$ cat src/rtl/mips_multicycle_control.sv
// Multi-cycle MIPS32 control FSM: sequences fetch/decode/execute over a shared memory
// and ALU, with a memory-stall timeout, illegal-opcode trap and retired-instruction counter.
module mips_multicycle_control #(
    parameter int CNT_W      = 32,
    parameter int WAIT_LIMIT = 16
) (
    input  logic             clk,
    input  logic             rst,
    input  logic [5:0]       Opcode,
    input  logic             MemReady,
    output logic             PCWrite,
    output logic             PCWriteCond,
    output logic             IorD,
    output logic             MemRead,
    output logic             MemWrite,
    output logic             MemToReg,
    output logic             IRWrite,
    output logic [1:0]       PCSource,
    output logic [1:0]       ALUOp,
    output logic             ALUSrcA,
    output logic [1:0]       ALUSrcB,
    output logic             RegWrite,
    output logic             RegDst,
    output logic [3:0]       State,
    output logic [CNT_W-1:0] InstrCount,
    output logic             Trap,
    output logic [1:0]       TrapCause
);

    typedef enum logic [3:0] {
        S_RESET  = 4'd0,
        S_FETCH  = 4'd1,
        S_DECODE = 4'd2,
        S_MEMADR = 4'd3,
        S_MEMRD  = 4'd4,
        S_MEMWB  = 4'd5,
        S_MEMWR  = 4'd6,
        S_EXEC   = 4'd7,
        S_ALUWB  = 4'd8,
        S_BRANCH = 4'd9,
        S_JUMP   = 4'd10,
        S_ADDIEX = 4'd11,
        S_ADDIWB = 4'd12,
        S_TRAP   = 4'd13
    } state_t;

    localparam logic [5:0] OP_RTYPE = 6'b000000;
    localparam logic [5:0] OP_LW    = 6'b100011;
    localparam logic [5:0] OP_SW    = 6'b101011;
    localparam logic [5:0] OP_BEQ   = 6'b000100;
    localparam logic [5:0] OP_J     = 6'b000010;
    localparam logic [5:0] OP_ADDI  = 6'b001000;

    localparam logic [1:0] CAUSE_NONE    = 2'b00;
    localparam logic [1:0] CAUSE_ILLEGAL = 2'b01;
    localparam logic [1:0] CAUSE_TIMEOUT = 2'b10;

    // The counter holds stalls already taken; the trap fires on the stall that makes WAIT_LIMIT.
    localparam int WAIT_W = (WAIT_LIMIT < 2) ? 1 : $clog2(WAIT_LIMIT + 1);
    localparam logic [WAIT_W-1:0] LAST_STALL = (WAIT_LIMIT > 0) ? WAIT_W'(WAIT_LIMIT - 1) : '0;

    state_t            state;
    state_t            state_nxt;
    logic [WAIT_W-1:0] wait_cnt;
    logic [WAIT_W-1:0] wait_nxt;
    logic [1:0]        cause_nxt;
    logic              mem_state;
    logic              timeout;
    logic              retire;

    always_ff @(posedge clk or posedge rst) begin
        if (rst) begin
            state      <= S_RESET;
            wait_cnt   <= '0;
            TrapCause  <= CAUSE_NONE;
            InstrCount <= '0;
        end else begin
            state     <= state_nxt;
            wait_cnt  <= wait_nxt;
            TrapCause <= cause_nxt;
            if (retire) begin
                InstrCount <= InstrCount + CNT_W'(1);
            end
        end
    end

    assign State     = state;
    assign mem_state = (state == S_FETCH) || (state == S_MEMRD) || (state == S_MEMWR);
    assign timeout   = (WAIT_LIMIT != 0) && mem_state && !MemReady && (wait_cnt == LAST_STALL);

    always_comb begin
        state_nxt   = state;
        cause_nxt   = TrapCause;
        retire      = 1'b0;
        PCWrite     = 1'b0;
        PCWriteCond = 1'b0;
        IorD        = 1'b0;
        MemRead     = 1'b0;
        MemWrite    = 1'b0;
        MemToReg    = 1'b0;
        IRWrite     = 1'b0;
        PCSource    = 2'b00;
        ALUOp       = 2'b00;
        ALUSrcA     = 1'b0;
        ALUSrcB     = 2'b00;
        RegWrite    = 1'b0;
        RegDst      = 1'b0;
        Trap        = 1'b0;

        case (state)
            S_RESET: state_nxt = S_FETCH;
            S_FETCH: begin
                MemRead = 1'b1;
                ALUSrcB = 2'b01;
                IRWrite = MemReady;
                PCWrite = MemReady;
                if (MemReady) state_nxt = S_DECODE;
            end
            S_DECODE: begin
                ALUSrcB = 2'b11;
                case (Opcode)
                    OP_LW, OP_SW: state_nxt = S_MEMADR;
                    OP_RTYPE:     state_nxt = S_EXEC;
                    OP_BEQ:       state_nxt = S_BRANCH;
                    OP_J:         state_nxt = S_JUMP;
                    OP_ADDI:      state_nxt = S_ADDIEX;
                    default: begin
                        state_nxt = S_TRAP;
                        cause_nxt = CAUSE_ILLEGAL;
                    end
                endcase
            end
            S_MEMADR: begin
                ALUSrcA   = 1'b1;
                ALUSrcB   = 2'b10;
                state_nxt = (Opcode == OP_SW) ? S_MEMWR : S_MEMRD;
            end
            S_MEMRD: begin
                MemRead = 1'b1;
                IorD    = 1'b1;
                if (MemReady) state_nxt = S_MEMWB;
            end
            S_MEMWB: begin
                MemToReg  = 1'b1;
                RegWrite  = 1'b1;
                state_nxt = S_FETCH;
                retire    = 1'b1;
            end
            S_MEMWR: begin
                MemWrite = 1'b1;
                IorD     = 1'b1;
                if (MemReady) begin
                    state_nxt = S_FETCH;
                    retire    = 1'b1;
                end
            end
            S_EXEC: begin
                ALUSrcA   = 1'b1;
                ALUOp     = 2'b10;
                state_nxt = S_ALUWB;
            end
            S_ALUWB: begin
                RegDst    = 1'b1;
                RegWrite  = 1'b1;
                state_nxt = S_FETCH;
                retire    = 1'b1;
            end
            S_BRANCH: begin
                ALUSrcA     = 1'b1;
                ALUOp       = 2'b01;
                PCWriteCond = 1'b1;
                PCSource    = 2'b01;
                state_nxt   = S_FETCH;
                retire      = 1'b1;
            end
            S_JUMP: begin
                PCWrite   = 1'b1;
                PCSource  = 2'b10;
                state_nxt = S_FETCH;
                retire    = 1'b1;
            end
            S_ADDIEX: begin
                ALUSrcA   = 1'b1;
                ALUSrcB   = 2'b10;
                state_nxt = S_ADDIWB;
            end
            S_ADDIWB: begin
                RegWrite  = 1'b1;
                state_nxt = S_FETCH;
                retire    = 1'b1;
            end
            S_TRAP: Trap = 1'b1;
            default: begin
                state_nxt = S_TRAP;
                cause_nxt = CAUSE_ILLEGAL;
            end
        endcase

        if (timeout) begin
            state_nxt = S_TRAP;
            cause_nxt = CAUSE_TIMEOUT;
        end
    end

    // Stall counter restarts whenever a memory-access state is freshly entered.
    always_comb begin
        wait_nxt = wait_cnt;
        if (mem_state && !MemReady) begin
            wait_nxt = wait_cnt + WAIT_W'(1);
        end
        if ((state_nxt != state) &&
            ((state_nxt == S_FETCH) || (state_nxt == S_MEMRD) || (state_nxt == S_MEMWR))) begin
            wait_nxt = '0;
        end
    end

endmodule

$ cat config.mk
export PLATFORM = ihp-sg13g2
export DESIGN_NAME = mips_multicycle_control
export DESIGN_NICKNAME = d
export VERILOG_FILES = /design/src/rtl/mips_multicycle_control.sv
export SDC_FILE = /design/constraint.sdc
export NUM_CORES = 1
export LEC_CHECK = 0
export BUFFER_PORTS_ARGS = -buffer_cell sg13g2_buf_4
export CAP_MARGIN = 20
export CORE_ASPECT_RATIO = 1.5
export CORE_UTILIZATION = 40
export DETAILED_ROUTE_END_ITERATION = 12
export GPL_TIMING_DRIVEN = 0
export PLACE_DENSITY = 0.67
export SYNTH_ARGS = -nofsm -noshare
export SYNTH_HDL_FRONTEND = slang
export SYNTH_SLANG_ARGS = --single-unit
$ cat constraint.sdc
create_clock -name clk -period 1.6 [get_ports clk]
set_clock_uncertainty 0.1 [all_clocks]
set_input_delay 0.32 -clock clk [delete_from_list [all_inputs] [get_ports clk]]
set_output_delay 0.32 -clock clk [all_outputs]
set_load 0.05 [all_outputs]
==> results of run 1 <==
[power by group through the flow]
stage,clock network [uW],registers [uW],logic [uW]
finish,467,1740,1860
global route,524,1750,1990
CTS,485,1730,1580
detailed placement,0,1740,1450
global placement,0,1750,1380
floorplan,0,1890,774
[layout by cell type, fill, tap and decap left out, types with 3 or more instances in the layout]
cell type	synthesis	final
a21o_1	4	4
a21oi_1	16	16
and2_1	7	7
and3_1	3	3
buf_1	9	28
buf_16	0	3
buf_2	3	10
buf_4	1	76
buf_8	0	8
dfrbpq_1	43	35
dfrbpq_2	0	8
inv_1	16	19
nand2_1	16	14
nand2b_1	7	6
nand3_1	16	16
nand4_1	15	15
nor2_1	27	24
nor2_2	0	3
nor2b_1	4	4
nor3_1	11	9
nor3_2	7	9
nor4_2	0	3
o21ai_1	8	8
xnor2_1	22	22
xor2_1	16	16
[sequential cells by signal, indices dropped and copies added (netlist names)]
name and cells:
State 4, TrapCause 2, InstrCount 32, wait_cnt 5
[area by class of cell]
cell class                      count  area [sq um]  area share
Sequential cell                    43          2120       0.348
Multi-Input combinational cell    195          2120       0.348
Timing Repair Buffer              102          1390       0.228
Buffer                             12           191      0.0313
Clock buffer                       11           145      0.0238
Inverter                           16           102      0.0167
Clock inverter                      5          27.2     0.00447
[worst paths after layout]
check | to | start | cells past startpoint
max | InstrCount[30] | InstrCount[7] | 10
min | InstrCount[31] | InstrCount[31] | 1
max reg2reg | InstrCount[30] | InstrCount[7] | 10
min reg2reg | InstrCount[31] | InstrCount[31] | 1
max in group asynchronous | InstrCount[12] | rst | 4
min in group asynchronous | InstrCount[24] | rst | 3
[cell families after synthesis]
group | share of synthesized area
and+or+nand+nor | 0.267
DFF | 0.485
xor gates and xnor gates | 0.127
AOI/OAI and AO/OA | 0.0768
buffers and inverters | 0.0447
[routing by layer]
metal   wire (um)  part of all wire  vias up
Metal5          0                 0        -
Metal4        362             0.039        0
Metal3       3570              0.39       56
Metal2       5240              0.57      974
Metal1          -                 -     1179
[what timing repair did]
item                                   4_1_cts  5_1_grt
setup endpoints to repair                   39       34
endpoints found under the hold margin        0        0
resized for setup                           29       24
pin swaps                                    7       17
setup buffers                                4       17
[through the flow]
step,std cells,utilization,power [uW],hold WS (ps)
detailed placement,348,0.514,3190,175
floorplan,267,-,2670,208
global placement,329,0.501,3130,169
finish,384,0.578,4060,177
CTS,368,0.544,3790,189
global route,384,0.578,4270,191
==> flow_summary.yaml, run 1 <==
outcome:
  outcome: "finished, final reports clean"
sta:
  drv_fanout: 0
  rsz0062_at_grt: "true"
  min_period_ps: 1540
  hold_violations: 0
  setup_slack_ps: 59.0
  relSlewSlack: 0.882
  final.setup.tns_ps: 0
  period_share: 0.963
  setup_viol: 0
  fmax_mhz: 649
  drv_slew: 0
  worstMarginPinSlew_ps: 296
grt:
  grt.overflow.total: 0
  grt_pass1_wl_um: 14200
  busiest_layer: "Metal2"
  grt_util_all_layers: 0.0649
  grt_pass1_vias: 2141
  grt_max_degree: 9
  grtUsagemetal3: 0.0893
  metal4_usage: 0
  antenna_found_initial: 0
  metal2_usage: 0.180
power_and_ir_drop:
  power.share.switching: 0.333
  ir_worst_vdd_mv: 6.61
  p_sw_uw: 1350
  pwr-share-comb: 0.458
  pwr-share-seq: 0.427
  clock_power_share: 0.115
  p_int_uw: 2710
  p_per_area_mw_per_mm2: 667
  leakage_uw: 0.319
clocking:
  cts_tree: "built"
  clock_sinks: 43
  clk_latency_ps: 230
  clk_path_buf_depth: 2
  htree_levels: 3
  hold_buffers: 0
  cts.root.buffer_cell: "buf_4"
  cts-buffers-inserted: 9
  clkTransAtPathRegs_ps: 40
yosys:
  ys_warn_count: 1
  syn_nets: 276
  synthCells: 267
  synth-seq-cells: 43
  yosysTopAreaCell: "dfrbpq_1"
  synth_cell_types: 28
  synth_ff_type: "dfrbpq_1"
  synthTopCellsByArea: "dfrbpq_1 48%, xnor2_1 7.3%, xor2_1 5.3%"
  synth.most_common_cell: "dfrbpq_1"
  synth_top_area_share: 0.485
  syn_area_sq_mm: 0.00435
  synthTopCellsByCount: "43 x dfrbpq_1, 27 x nor2_1, 22 x xnor2_1"
  synth_seq_area_share: 0.485
  avgSynthCellArea_sq_um: 16.3
floorplanning:
  dieArea_sq_mm: 0.0195
  rows: 33
  taps: 0
  initial_core_util: 0.412
  coreArea_sq_mm: 0.0105
  die-height_um: 163
  num_io_pins: 64
  dieWidth_um: 120
worst_setup_path:
  worstSetupEndpointType: "flip-flop"
  critPathArrivalTime_ps: 1540
  cp_slowest_cell: "dfrbpq_1"
  start_kind: "flip-flop"
  path_buf_inv: 5
  cp_cell_sequence: "buf_1 > buf_2 > and2_1 > nand3_1 > buf_1 > buf_4 > inv_1 > nand4_1 > nor3_2 > xor2_1"
  cp.required_ps: 1600
  cpPeakStageDelay_ps: 190
  r2r_slack_ps: 60
  path_max_fanout: 8
  crit_top_cell: "buf_1"
  crit_family: "buffers and inverters"
  crit_type: "reg2reg"
min_path:
  min_path_type: "reg2reg"
drt:
  viasPerCell: 5.75
  wl_per_cell_um: 23.9
  routed_wl_um: 9180
  drtAntennaViolNets: 0
  drt_iter0_drc: 139
  drc_errors: 0
  dr.pass1.iters: 4
  vias: 2209
job:
  drv_cap: 0
cells_and_area:
  drive_above_1_share: 0.333
  stdcell_area_sq_mm: 0.00609
  num-nets-final: 388
  insertedDiodeCount: 0
  area_growth_pct: 40.2
  fillers: 584
placement:
  dpl-instance-area_sq_mm: 0.00541
  place.gp.congestion: 0.509
  place_hpwl_um: 7200
  pre_cts_ws_ps: -438
  port_buffers: 62
(Power assumes the default switching activity.)
==> run 2: changes to the inputs <==
--- a/config.mk
+++ b/config.mk
@@ -7,11 +7,13 @@
 export LEC_CHECK = 0
 export BUFFER_PORTS_ARGS = -buffer_cell sg13g2_buf_4
 export CAP_MARGIN = 20
+export CELL_PAD_IN_SITES_DETAIL_PLACEMENT = 0
+export CELL_PAD_IN_SITES_GLOBAL_PLACEMENT = 1
 export CORE_ASPECT_RATIO = 1.5
 export CORE_UTILIZATION = 40
 export DETAILED_ROUTE_END_ITERATION = 12
 export GPL_TIMING_DRIVEN = 0
-export PLACE_DENSITY = 0.67
+export PLACE_DENSITY = 0.81
 export SYNTH_ARGS = -nofsm -noshare
 export SYNTH_HDL_FRONTEND = slang
 export SYNTH_SLANG_ARGS = --single-unit
==> flow_summary.yaml, run 2 (synthesized netlist as in run 1, its figures left out) <==
outcome:
  outcome: "finished, final reports clean"
worst_setup_path:
  path_max_fanout: 8
  cp.required_ps: 1610
  critPathArrivalTime_ps: 1580
  worstSetupEndpointType: "flip-flop"
  start_kind: "flip-flop"
  crit_type: "reg2reg"
cells_and_area:
  top_register: "InstrCount"
  largest_register_ffs: 32
  most-common-layout-cells: "76 x buf_4, 35 x dfrbpq_1, 25 x buf_1"
  drive_above_1_share: 0.333
  fillers: 582
  multiInputGateArea_sq_mm: 0.00211
  insertedDiodeCount: 0
  area_growth_pct: 36.9
  ff_latch_area_sq_mm: 0.00212
  mostFrequentLayoutCell: "buf_4"
  num-nets-final: 382
floorplanning:
  num_io_pins: 64
  initial_core_util: 0.412
  rows: 33
  die-height_um: 163
  taps: 0
  dieWidth_um: 120
  coreArea_sq_mm: 0.0105
  dieArea_sq_mm: 0.0195
sta:
  setup_slack_ps: 26.2
  setup_viol: 0
  min_period_ps: 1570
  hold_violations: 0
  rsz0062_at_grt: "true"
  drv_slew: 0
  drv_fanout: 0
  fmax_mhz: 635
  final.setup.tns_ps: 0
  worstMarginPinSlew_ps: 311
  relSlewSlack: 0.876
  period_share: 0.984
placement:
  port_buffers: 62
  place_hpwl_um: 7300
  place.gp.congestion: 0.492
  pre_cts_ws_ps: -407
clocking:
  clk_path_buf_depth: 2
  cts_tree: "built"
  clk_latency_ps: 230
  cts.root.buffer_cell: "buf_4"
  clkTransAtPathRegs_ps: 50
  clock_sinks: 43
  htree_levels: 3
  cts-buffers-inserted: 9
job:
  drv_cap: 0
power_and_ir_drop:
  p_int_uw: 2610
  power.share.switching: 0.343
  ir_worst_vdd_mv: 8.32
  pwr-share-comb: 0.443
  p_per_area_mw_per_mm2: 667
  leakage_uw: 0.330
  clock_power_share: 0.120
  pwr-share-seq: 0.437
  p_sw_uw: 1360
  total_power_uw: 3970
grt:
  grt_max_degree: 9
  grt_util_all_layers: 0.0675
  grt_pass1_wl_um: 14800
  antenna_found_initial: 0
  grt.overflow.total: 0
  grt_pass1_vias: 2250
drt:
  drt_iter0_drc: 97
  dr.pass1.iters: 4
  viasPerCell: 5.84
  routed_wl_um: 9380
  drtAntennaViolNets: 0
  wl_per_cell_um: 24.8
  drc_errors: 0
  vias: 2208
min_path:
  min_path_type: "reg2reg"
run 2: path summary, 6_finish.rpt:
| check | start | end | slack, ps | cells after the start |
|---|---|---|---|---|
| min in group asynchronous | rst | wait_cnt[1] | 320 | 3 |
| hold / removal | InstrCount[31] | InstrCount[31] | 180 | 1 |
| setup reg to reg | State[2] | wait_cnt[0] | 30 | 8 |
| setup / recovery | State[2] | wait_cnt[0] | 30 | 8 |
| hold reg to reg | InstrCount[31] | InstrCount[31] | 180 | 1 |
| max in group asynchronous | rst | wait_cnt[2] | 510 | 5 |
run 2: repair_timing:
item,4_1_cts,5_1_grt
cloned,0,0
setup buffers,7,9
resized for setup,25,24
pin swaps,4,16
endpoints found under the setup margin,38,37
hold buffers,0,0
run 2: cell type report:
class | count | area share
timing repair buffer | 96 | 0.213
clock inverter | 5 | 0.00458
multi-input combinational | 195 | 0.354
sequential | 43 | 0.357
clock buffer | 11 | 0.0244
inverter | 16 | 0.0165
buffer | 12 | 0.0305
run 2: power groups by stage:
stage / logic [uW] / clock network (uW) / registers (uW)
detailed placement: 1450 / 0 / 1750
CTS: 1610 / 491 / 1730
global placement: 1400 / 0 / 1740
floorplan: 774 / 0 / 1890
finish: 1760 / 477 / 1730
global route: 1860 / 531 / 1750
run 2: stage by stage:
step | hold WS, ps | cell area, sq um | util | instances
2_1_floorplan | 208 | 4370 | - | 267
3_3_place_gp | 172 | 5270 | 0.501 | 329
3_5_place_dp | 174 | 5410 | 0.513 | 347
4_1_cts | 188 | 5730 | 0.544 | 370
5_1_grt | 209 | 5950 | 0.564 | 378
6_report | 185 | 5950 | 0.564 | 378
run 2: routing by layer:
metal / wire (um) / track usage
Metal2: 5350 / 0.181
Metal4: 417 / 0.00453
Metal3: 3610 / 0.0943
Metal5: 0 / 0
run 2: critical path, stage by stage, from the launching register on:
cell and delay (ps):
dfrbpq_2 220, buf_1 120, buf_4 140, o21ai_1 110
a22oi_1 190, nand3_1 190, a221oi_1 150, buf_2 150
a21oi_1 70
==> run 3: changes to the inputs <==
--- a/config.mk
+++ b/config.mk
@@ -10,10 +10,12 @@
 export CELL_PAD_IN_SITES_DETAIL_PLACEMENT = 0
 export CELL_PAD_IN_SITES_GLOBAL_PLACEMENT = 1
 export CORE_ASPECT_RATIO = 1.5
-export CORE_UTILIZATION = 40
+export CORE_UTILIZATION = 42
 export DETAILED_ROUTE_END_ITERATION = 12
 export GPL_TIMING_DRIVEN = 0
-export PLACE_DENSITY = 0.81
+export PLACE_DENSITY = 0.85
+export REMOVE_ABC_BUFFERS = 1
 export SYNTH_ARGS = -nofsm -noshare
 export SYNTH_HDL_FRONTEND = slang
 export SYNTH_SLANG_ARGS = --single-unit
+export TNS_END_PERCENT = 10
==> flow_summary.yaml, run 3 (synthesized netlist as in run 1, its figures left out) <==
outcome:
  outcome: "finished with violations"
  violations: "negative setup slack"
cells_and_area:
  drive_above_1_share: 0.303
  fillers: 526
  largest_register_ffs: 32
  num-nets-final: 389
  top_register: "InstrCount"
  insertedDiodeCount: 0
  area_growth_pct: 36.0
  mostFrequentLayoutCell: "buf_4"
  final_cells: 383
  most-common-layout-cells: "74 x buf_4, 39 x dfrbpq_1, 35 x buf_1"
placement:
  place.gp.congestion: 0.551
  place_hpwl_um: 6970
  dp_cells: 340
  port_buffers: 63
sta:
  drv_fanout: 0
  hold_violations: 0
  setup_slack_ps: -13.7
  min_period_ps: 1610
  rsz0062_at_grt: "true"
  relSlewSlack: 0.872
  period_share: 1.01
  worstMarginPinSlew_ps: 320
  holdWs_ps: 184
  drv_slew: 0
  setup_viol: 1
  fmax_mhz: 620
clocking:
  cts.root.buffer_cell: "buf_4"
  clock_sinks: 43
  clk_path_buf_depth: 2
  htree_levels: 3
  cts-buffers-inserted: 9
  cts_tree: "built"
  clkTransAtPathRegs_ps: 50
  clk_latency_ps: 230
floorplanning:
  coreArea_sq_mm: 0.00999
  die-height_um: 160
  dieArea_sq_mm: 0.0188
  num_io_pins: 64
  rows: 32
  dieWidth_um: 118
  initial_core_util: 0.435
  taps: 0
grt:
  grt_max_degree: 9
  grt_pass1_wl_um: 14800
  antenna_found_initial: 0
  grt_pass1_vias: 2245
  grt.overflow.total: 0
  grt_util_all_layers: 0.0701
min_path:
  min_path_type: "reg2reg"
worst_setup_path:
  worstSetupEndpointType: "output pin"
  cpPeakStageDelay_ps: 230
  crit_type: "reg2out"
  crit_top_cell: "buf_1"
  cp_cell_sequence: "buf_16 > nand2b_2 > buf_1 > buf_1 > buf_1 > buf_1 > buf_1 > nor2_1 > buf_4"
  r2r_slack_ps: 10
  critPathArrivalTime_ps: 1190
  cp_slowest_cell: "dfrbpq_2"
  cp.required_ps: 1180
  path_max_fanout: 6
  start_kind: "flip-flop"
power_and_ir_drop:
  ir_worst_vdd_mv: 4.68
  leakage_uw: 0.296
  p_per_area_mw_per_mm2: 659
job:
  drv_cap: 0
drt:
  dr.pass1.iters: 4
  vias: 2208
  viasPerCell: 5.77
  wl_metal4_um: 204
  drtAntennaViolNets: 0
  drt_iter0_drc: 152
  routed_wl_um: 9290
  drc_errors: 0
  wl_metal3_um: 3780
  wl_metal2_um: 5310
  wl_per_cell_um: 24.3
==> run 3: changes by cell type in the layout (fill, tap and decap cells not counted), moves of 4 or more <==
| cell | before | now |
|---|---|---|
| inv_1 | 17 | 21 |
| dfrbpq_1 | 35 | 39 |
| buf_8 | 10 | 3 |
| buf_1 | 25 | 35 |
| dfrbpq_2 | 8 | 4 |
==> run 3: final cells by class <==
type                            instances  area (sq um)  area share
Timing Repair Buffer                  115          1410       0.239
Inverter                               16          87.1      0.0147
Clock buffer                            9           131      0.0221
Multi-Input combinational cell        195          2140       0.362
Sequential cell                        43          2110       0.358
Clock inverter                          5          27.2     0.00461
==> run 3: where the power goes <==
part	internal, uW	total [uW]	switching, uW
sequential	1630	1740	114
clock	216	457	241
combinational	712	1700	984
total	2550	3890	1340
==> run 3: through the flow <==
step / worst slack (ps) / util / area (sq um) / total power, uW / setup TNS, ps
after detailed placement: -535 / 0.533 / 5320 / 3150 / -14530
after floorplan: -564 / - / 4240 / 2620 / -10100
after global routing: -109 / 0.592 / 5910 / 4090 / -1750
after CTS: -23.5 / 0.582 / 5810 / 3860 / -163
after global placement: -740 / 0.516 / 5150 / 3090 / -18600
final: -13.7 / 0.592 / 5910 / 3890 / -13.7
==> run 3: final timing paths <==
path	startpoint	to	depth (start not counted)
setup / recovery	State[1]	MemToReg	9
hold / removal	InstrCount[31]	InstrCount[31]	1
setup reg to reg	State[1]	InstrCount[29]	10
hold reg to reg	InstrCount[31]	InstrCount[31]	1
max in group asynchronous	rst	InstrCount[3]	4
min in group asynchronous	rst	InstrCount[24]	3
==> run 3: timing repair <==
action | CTS | global route
setup buffers | 23 | 9
hold endpoints to repair | 0 | 0
hold buffers | 0 | 0
pin swaps | 10 | 19
gates resized for setup | 28 | 16
setup endpoints to repair | 57 | 48
==> run 3: metal layers <==
metal   GRT usage  vias to the layer above  part of all wire
Metal3     0.0945                       36              0.41
Metal4          0                        0             0.022
Metal5          0                        -                 0
Metal1          -                     1176                 -
Metal2      0.198                      996              0.57
==> run 3: critical path: cells and delay by family (launching register included) <==
kind                   cells  cell delay, ps
flip-flops                 1             230
buffers and inverters      7             550
AND/OR/NAND/NOR            2             190
